## config.mk

```make
export PLATFORM = ihp-sg13g2
export DESIGN_NAME = uart_fifo_tx
export DESIGN_NICKNAME = d
export VERILOG_FILES = /design/src/rtl/uart_pkg.sv /design/src/rtl/uart_baud_cnt.sv /design/src/rtl/uart_fifo_tx.sv
export SDC_FILE = /design/constraint.sdc
export NUM_CORES = 1
export LEC_CHECK = 0
export BUFFER_PORTS_ARGS = -buffer_cell sg13g2_buf_2
export CAP_MARGIN = 20
export CORE_ASPECT_RATIO = 0.7
export CORE_UTILIZATION = 45
export CTS_BUF_LIST = sg13g2_buf_2 sg13g2_buf_4 sg13g2_buf_8
export DETAILED_ROUTE_END_ITERATION = 12
export PLACE_DENSITY = 0.74
export SYNTH_ARGS = -nofsm -noshare
export SYNTH_HDL_FRONTEND = slang
export SYNTH_SLANG_ARGS = --single-unit
```

## constraint.sdc

```tcl
create_clock -name clk -period 1.8 [get_ports clk]
set_input_delay 0.54 -clock clk [delete_from_list [all_inputs] [get_ports clk]]
set_output_delay 0.54 -clock clk [all_outputs]
set_load 0.005 [all_outputs]
```

## src/rtl/uart_pkg.sv

```systemverilog
// rtl/uart_pkg.sv - shared UART state encoding and constants
package uart_pkg;

    localparam int DATA_BITS            = 8;
    localparam int CLKS_PER_BIT_DEFAULT = 868;
    localparam int BAUD_CNT_W           = 16;

    typedef enum logic [2:0] {
        IDLE,
        FETCH,
        LOAD,
        START,
        DATA,
        STOP
    } uart_state_t;

endpackage

```

## src/rtl/uart_baud_cnt.sv

```systemverilog
// rtl/uart_baud_cnt.sv - bit-period counter with clear and end-of-bit tick
module uart_baud_cnt
    import uart_pkg::*;
#(
    parameter int CLKS_PER_BIT = CLKS_PER_BIT_DEFAULT
) (
    input  logic                  clk,
    input  logic                  srst,
    input  logic                  clr,
    output logic [BAUD_CNT_W-1:0] cnt,
    output logic                  bit_tick
);

    localparam logic [BAUD_CNT_W-1:0] LAST = BAUD_CNT_W'(CLKS_PER_BIT - 1);

    logic [BAUD_CNT_W-1:0] cnt_q;
    logic [BAUD_CNT_W-1:0] cnt_d;

    always_comb begin
        cnt_d    = cnt_q;
        bit_tick = 1'b0;
        if (clr) begin
            cnt_d = '0;
        end else if (cnt_q == LAST) begin
            cnt_d    = '0;
            bit_tick = 1'b1;
        end else begin
            cnt_d = cnt_q + 1'b1;
        end
    end

    always_ff @(posedge clk or posedge srst) begin
        if (srst) begin
            cnt_q <= '0;
        end else begin
            cnt_q <= cnt_d;
        end
    end

    assign cnt = cnt_q;

endmodule

```

## src/rtl/uart_fifo_tx.sv

```systemverilog
// rtl/uart_fifo_tx.sv - 8N1 UART transmitter draining a standard-read byte FIFO
module uart_fifo_tx
    import uart_pkg::*;
#(
    parameter int CLKS_PER_BIT = CLKS_PER_BIT_DEFAULT
) (
    input  logic       clk,
    input  logic       srst,
    input  logic [7:0] fifo_dout,
    input  logic       fifo_empty,
    output logic       fifo_rd_en,
    output logic       tx,
    output logic       busy,
    output logic       tx_done
);

    localparam logic [BAUD_CNT_W-1:0] DONE_AT  = BAUD_CNT_W'(CLKS_PER_BIT - 2);
    localparam logic [2:0]            LAST_BIT = 3'(DATA_BITS - 1);

    uart_state_t           state_q, state_d;
    logic [DATA_BITS-1:0]  shift_q, shift_d;
    logic [2:0]            bit_idx_q, bit_idx_d;
    logic                  tx_q, tx_d;
    logic                  busy_q, busy_d;
    logic                  tx_done_q, tx_done_d;
    logic                  fifo_rd_en_q, fifo_rd_en_d;
    logic                  cnt_clr;
    logic                  bit_tick;
    logic [BAUD_CNT_W-1:0] cnt;

    uart_baud_cnt #(
        .CLKS_PER_BIT(CLKS_PER_BIT)
    ) u_baud (
        .clk      (clk),
        .srst     (srst),
        .clr      (cnt_clr),
        .cnt      (cnt),
        .bit_tick (bit_tick)
    );

    always_comb begin
        state_d   = state_q;
        shift_d   = shift_q;
        bit_idx_d = bit_idx_q;
        cnt_clr   = 1'b0;
        unique case (state_q)
            IDLE: begin
                cnt_clr = 1'b1;
                if (!fifo_empty) state_d = FETCH;
            end
            FETCH: begin
                cnt_clr = 1'b1;
                state_d = LOAD;
            end
            LOAD: begin
                cnt_clr   = 1'b1;
                shift_d   = fifo_dout;
                bit_idx_d = '0;
                state_d   = START;
            end
            START: begin
                if (bit_tick) begin
                    bit_idx_d = '0;
                    state_d   = DATA;
                end
            end
            DATA: begin
                if (bit_tick) begin
                    shift_d   = shift_q >> 1;
                    bit_idx_d = bit_idx_q + 3'd1;
                    if (bit_idx_q == LAST_BIT) state_d = STOP;
                end
            end
            STOP: begin
                if (bit_tick) state_d = fifo_empty ? IDLE : FETCH;
            end
            default: state_d = IDLE;
        endcase

        // Outputs are registered from the next-cycle view so tx never sees a comb path.
        tx_d         = (state_d == START) ? 1'b0 :
                       (state_d == DATA)  ? shift_d[0] : 1'b1;
        busy_d       = (state_d != IDLE);
        fifo_rd_en_d = (state_d == FETCH);
        tx_done_d    = (state_q == STOP) && (cnt == DONE_AT) && !cnt_clr;
    end

    always_ff @(posedge clk or posedge srst) begin
        if (srst) begin
            state_q      <= IDLE;
            shift_q      <= '0;
            bit_idx_q    <= '0;
            tx_q         <= 1'b1;
            busy_q       <= 1'b0;
            tx_done_q    <= 1'b0;
            fifo_rd_en_q <= 1'b0;
        end else begin
            state_q      <= state_d;
            shift_q      <= shift_d;
            bit_idx_q    <= bit_idx_d;
            tx_q         <= tx_d;
            busy_q       <= busy_d;
            tx_done_q    <= tx_done_d;
            fifo_rd_en_q <= fifo_rd_en_d;
        end
    end

    assign tx         = tx_q;
    assign busy       = busy_q;
    assign tx_done    = tx_done_q;
    assign fifo_rd_en = fifo_rd_en_q;

endmodule

```

==> results.md <==
* Tap cells at 0
* CTS tree: built
* Setup TNS at 0 ns
* Worst R2R Setup Slack at 0.30 ns
* Reg2Reg Depth at 6
* Outcome: complete, no violations
* Reg2reg end: shift_q[6]$_DFFE_PP0P_
* Most frequent cell on the critical path: and4_1
* P_leak at 223 nW
* Global-route wire length before repair at 8.82 mm
* Area growth from synthesis to layout at 9.13%
* Crit share post-route at 0.832
* Setup-failing EPs final at 0
* Hpwl dp at 3.87 mm
* Proportion of layout cells with a drive suffix above 1 at 0.115
* CP max FO at 8
* Drt first pass iters at 4
* Max-cap viol count at 0
* Clk Latency, worst-skew pair at 0.22 ns
* Mean Syn Cell Area at 16.8 um^2
* Fin nets at 225
* Share of the synthesized area in the top cell type at 0.530
* Total power per unit cell area at 408 nW/um^2
* Post-route antenna net violation count at 0
* Initial core utilization at 0.465
* Post-route DRC at 0
* Hold/Removal Path Class: flop to flop
* # Post-CTS Setup Buffers at 0
* Slew headroom at 0.872
* Worst hold stages at 2
* Vias in the first global route at 1525
* HP Start: shift_q[1]$_DFFE_PP0P_
* DRT iter0 DRCs at 68
* Commonest cells in the netlist: 34 x dfrbpq_1, 21 x nor2_1, 16 x inv_1, 16 x o21ai_1, 10 x nor3_1
* Worst reg2reg startpoint: u_baud.cnt[8]$_DFF_PP0_
* PortBufs at 14
* Setup Slack @ Placement at 0.309 ns
* # diodes at 0
* Synthesized area at 3140 um^2
* Largest net degree at the start of global routing at 9
* H-tree Lvls at 3
* Wirelength per Cell at 23.8 um
* CTS Buf Count at 9
* Ranking of synthesized cells by area: dfrbpq_1 53%, nor2_1 4.9%, o21ai_1 4.6%
* Worst Skew at 0.00404 ns
* Sequential share of the synthesized area at 0.530
* I/O pin count at 15
* CP Capture Type: flop
* Post-Syn Nets at 198
* Clock Tree Root: buf_4
* Resize count post-CTS at 0
* Unrepaired setup endpoints after global routing: no
* CP cell instances: and4_1 > and4_1 > buf_1 > nand4_1 > a21oi_1 > o21ai_1
* Tot Pwr at 1.40 mW
* Post-synthesis cell count at 187
* Total clock sinks at 34
* Final WL at 5.20 mm
* Hold buffers post-CTS at 0
* Fin crit period at 1.50 ns
* Critical path data arrival time at 1.59 ns
* Num rows at 18
* Worst-Margin Slew at 0.322 ns
* Most frequent cell after synthesis: dfrbpq_1
* Synthesized flop and latch total at 34
* CP Launch Type: flop
* Max-fanout violation count at 0
* Hold Vio Cnt, Final at 0
* FMAX at 667 MHz
* Die span in y at 105 um
* Die Width at 135 um
* YS warnings at 1
* Slew Viols, Final at 0
* Initial antenna violation count at 0
* WP buf/inv at 1
* Global route overflow at 0
* Leading area contributor after synthesis: dfrbpq_1
* WP data required at 1.90 ns
* CP max stage cell: a21oi_1
* CP top delay family: simple AND/OR/NAND/NOR gates
* CP peak stage delay at 0.28 ns
* Post-DR vias/cell at 6.52
* Critical path class: flop to flop
* Synth cell types at 25
* Main flop type after synthesis: dfrbpq_1
* Clock transition at path regs at 0.04 ns
* Clock buffer depth at 2
* Gp weighted congestion at 0.468
* Total GRT Usage at 0.0569
* Worst vdd ir at 2720 uV
* Die Area at 14100 um^2
* Routed vias at 1421
* Core ar. at 6760 um^2
* Hold EP: shift_q[1]$_DFFE_PP0P_
* Final WS setup at 0.302 ns
==> worst min-delay path: stages (launching register included) <==
cell,delay [ns]
dfrbpq_1,0.18
inv_1,0.03
o21ai_1,0.05
==> logic make-up (layout without fill, tap and decap cells) <==
| kind of cell | after synthesis | after routing | synth area share |
|---|---|---|---|
| DFF | 34 | 34 | 0.530 |
| muxes | 1 | 1 | 0.00578 |
| and+or+nand+nor | 76 | 76 | 0.226 |
| buffers and inverters | 25 | 56 | 0.0543 |
| AOI/OAI and AO/OA | 38 | 38 | 0.123 |
| xor gates and xnor gates | 13 | 13 | 0.0601 |
==> final cells by class <==
cell class	count	area (um^2)
Clock buffer	9	131
Clock inverter	6	32.7
Fill cell	392	3330
Inverter	16	87.1
Multi-Input combinational cell	128	1300
Sequential cell	34	1670
Timing Repair Buffer	25	207
==> worst max-delay path by stage <==
stage | start | to | slack (ns) | cells after the start
after floorplan | srst | bit_idx_q[0]$_DFFE_PP0P_ | 0.46 | 1
after global placement | u_baud.cnt[8]$_DFF_PP0_ | shift_q[2]$_DFFE_PP0P_ | 0.40 | 6
after detailed placement | u_baud.cnt[8]$_DFF_PP0_ | shift_q[3]$_DFFE_PP0P_ | 0.31 | 6
after CTS | u_baud.cnt[8]$_DFF_PP0_ | shift_q[6]$_DFFE_PP0P_ | 0.31 | 6
after global routing | u_baud.cnt[8]$_DFF_PP0_ | shift_q[6]$_DFFE_PP0P_ | 0.19 | 6
final | u_baud.cnt[8]$_DFF_PP0_ | shift_q[6]$_DFFE_PP0P_ | 0.30 | 6
==> per-layer routing <==
layer / wire length (um) / track usage / up-vias
Metal5: 0 / 0 / -
Metal4: 95 / 0 / 0
Metal3: 2590 / 0.0997 / 29
Metal2: 2510 / 0.131 / 647
Metal1: - / - / 745
==> state kept, by name, summed over array words and instances, names as in the netlist <==
name,count
state_q,3
u_baud.cnt,16
shift_q,8
bit_idx_q,3
tx_done,1
busy,1
fifo_rd_en,1
tx,1
==> power breakdown <==
group / internal [mW] / switching [mW] / total (mW)
sequential: 0.997 / 0.00282 / 1.00
combinational: 0.0102 / 0.0158 / 0.0260
clock: 0.193 / 0.181 / 0.374
total: 1.20 / 0.200 / 1.40
==> metrics by stage <==
stage	cell area [um^2]	hold WS [ns]	utilization	instances
4_1_cts	3430	0.305	0.507	218
2_1_floorplan	3140	0.278	-	187
3_5_place_dp	3260	0.292	0.483	203
5_1_grt	3430	0.318	0.507	218
3_3_place_gp	3260	0.292	0.483	203
6_report	3430	0.302	0.507	218
==> layout by cell type (no fill, tap or decap), types with 8 or more instances in the layout <==
cell type / instances
buf_2: 14
nand2_1: 8
buf_4: 9
a22oi_1: 8
dfrbpq_1: 34
inv_1: 22
o21ai_1: 16
nor3_1: 10
a21oi_1: 8
nand4_1: 9
nor2_1: 21
buf_1: 11
Note: power is estimated with default switching activity, not from simulation.
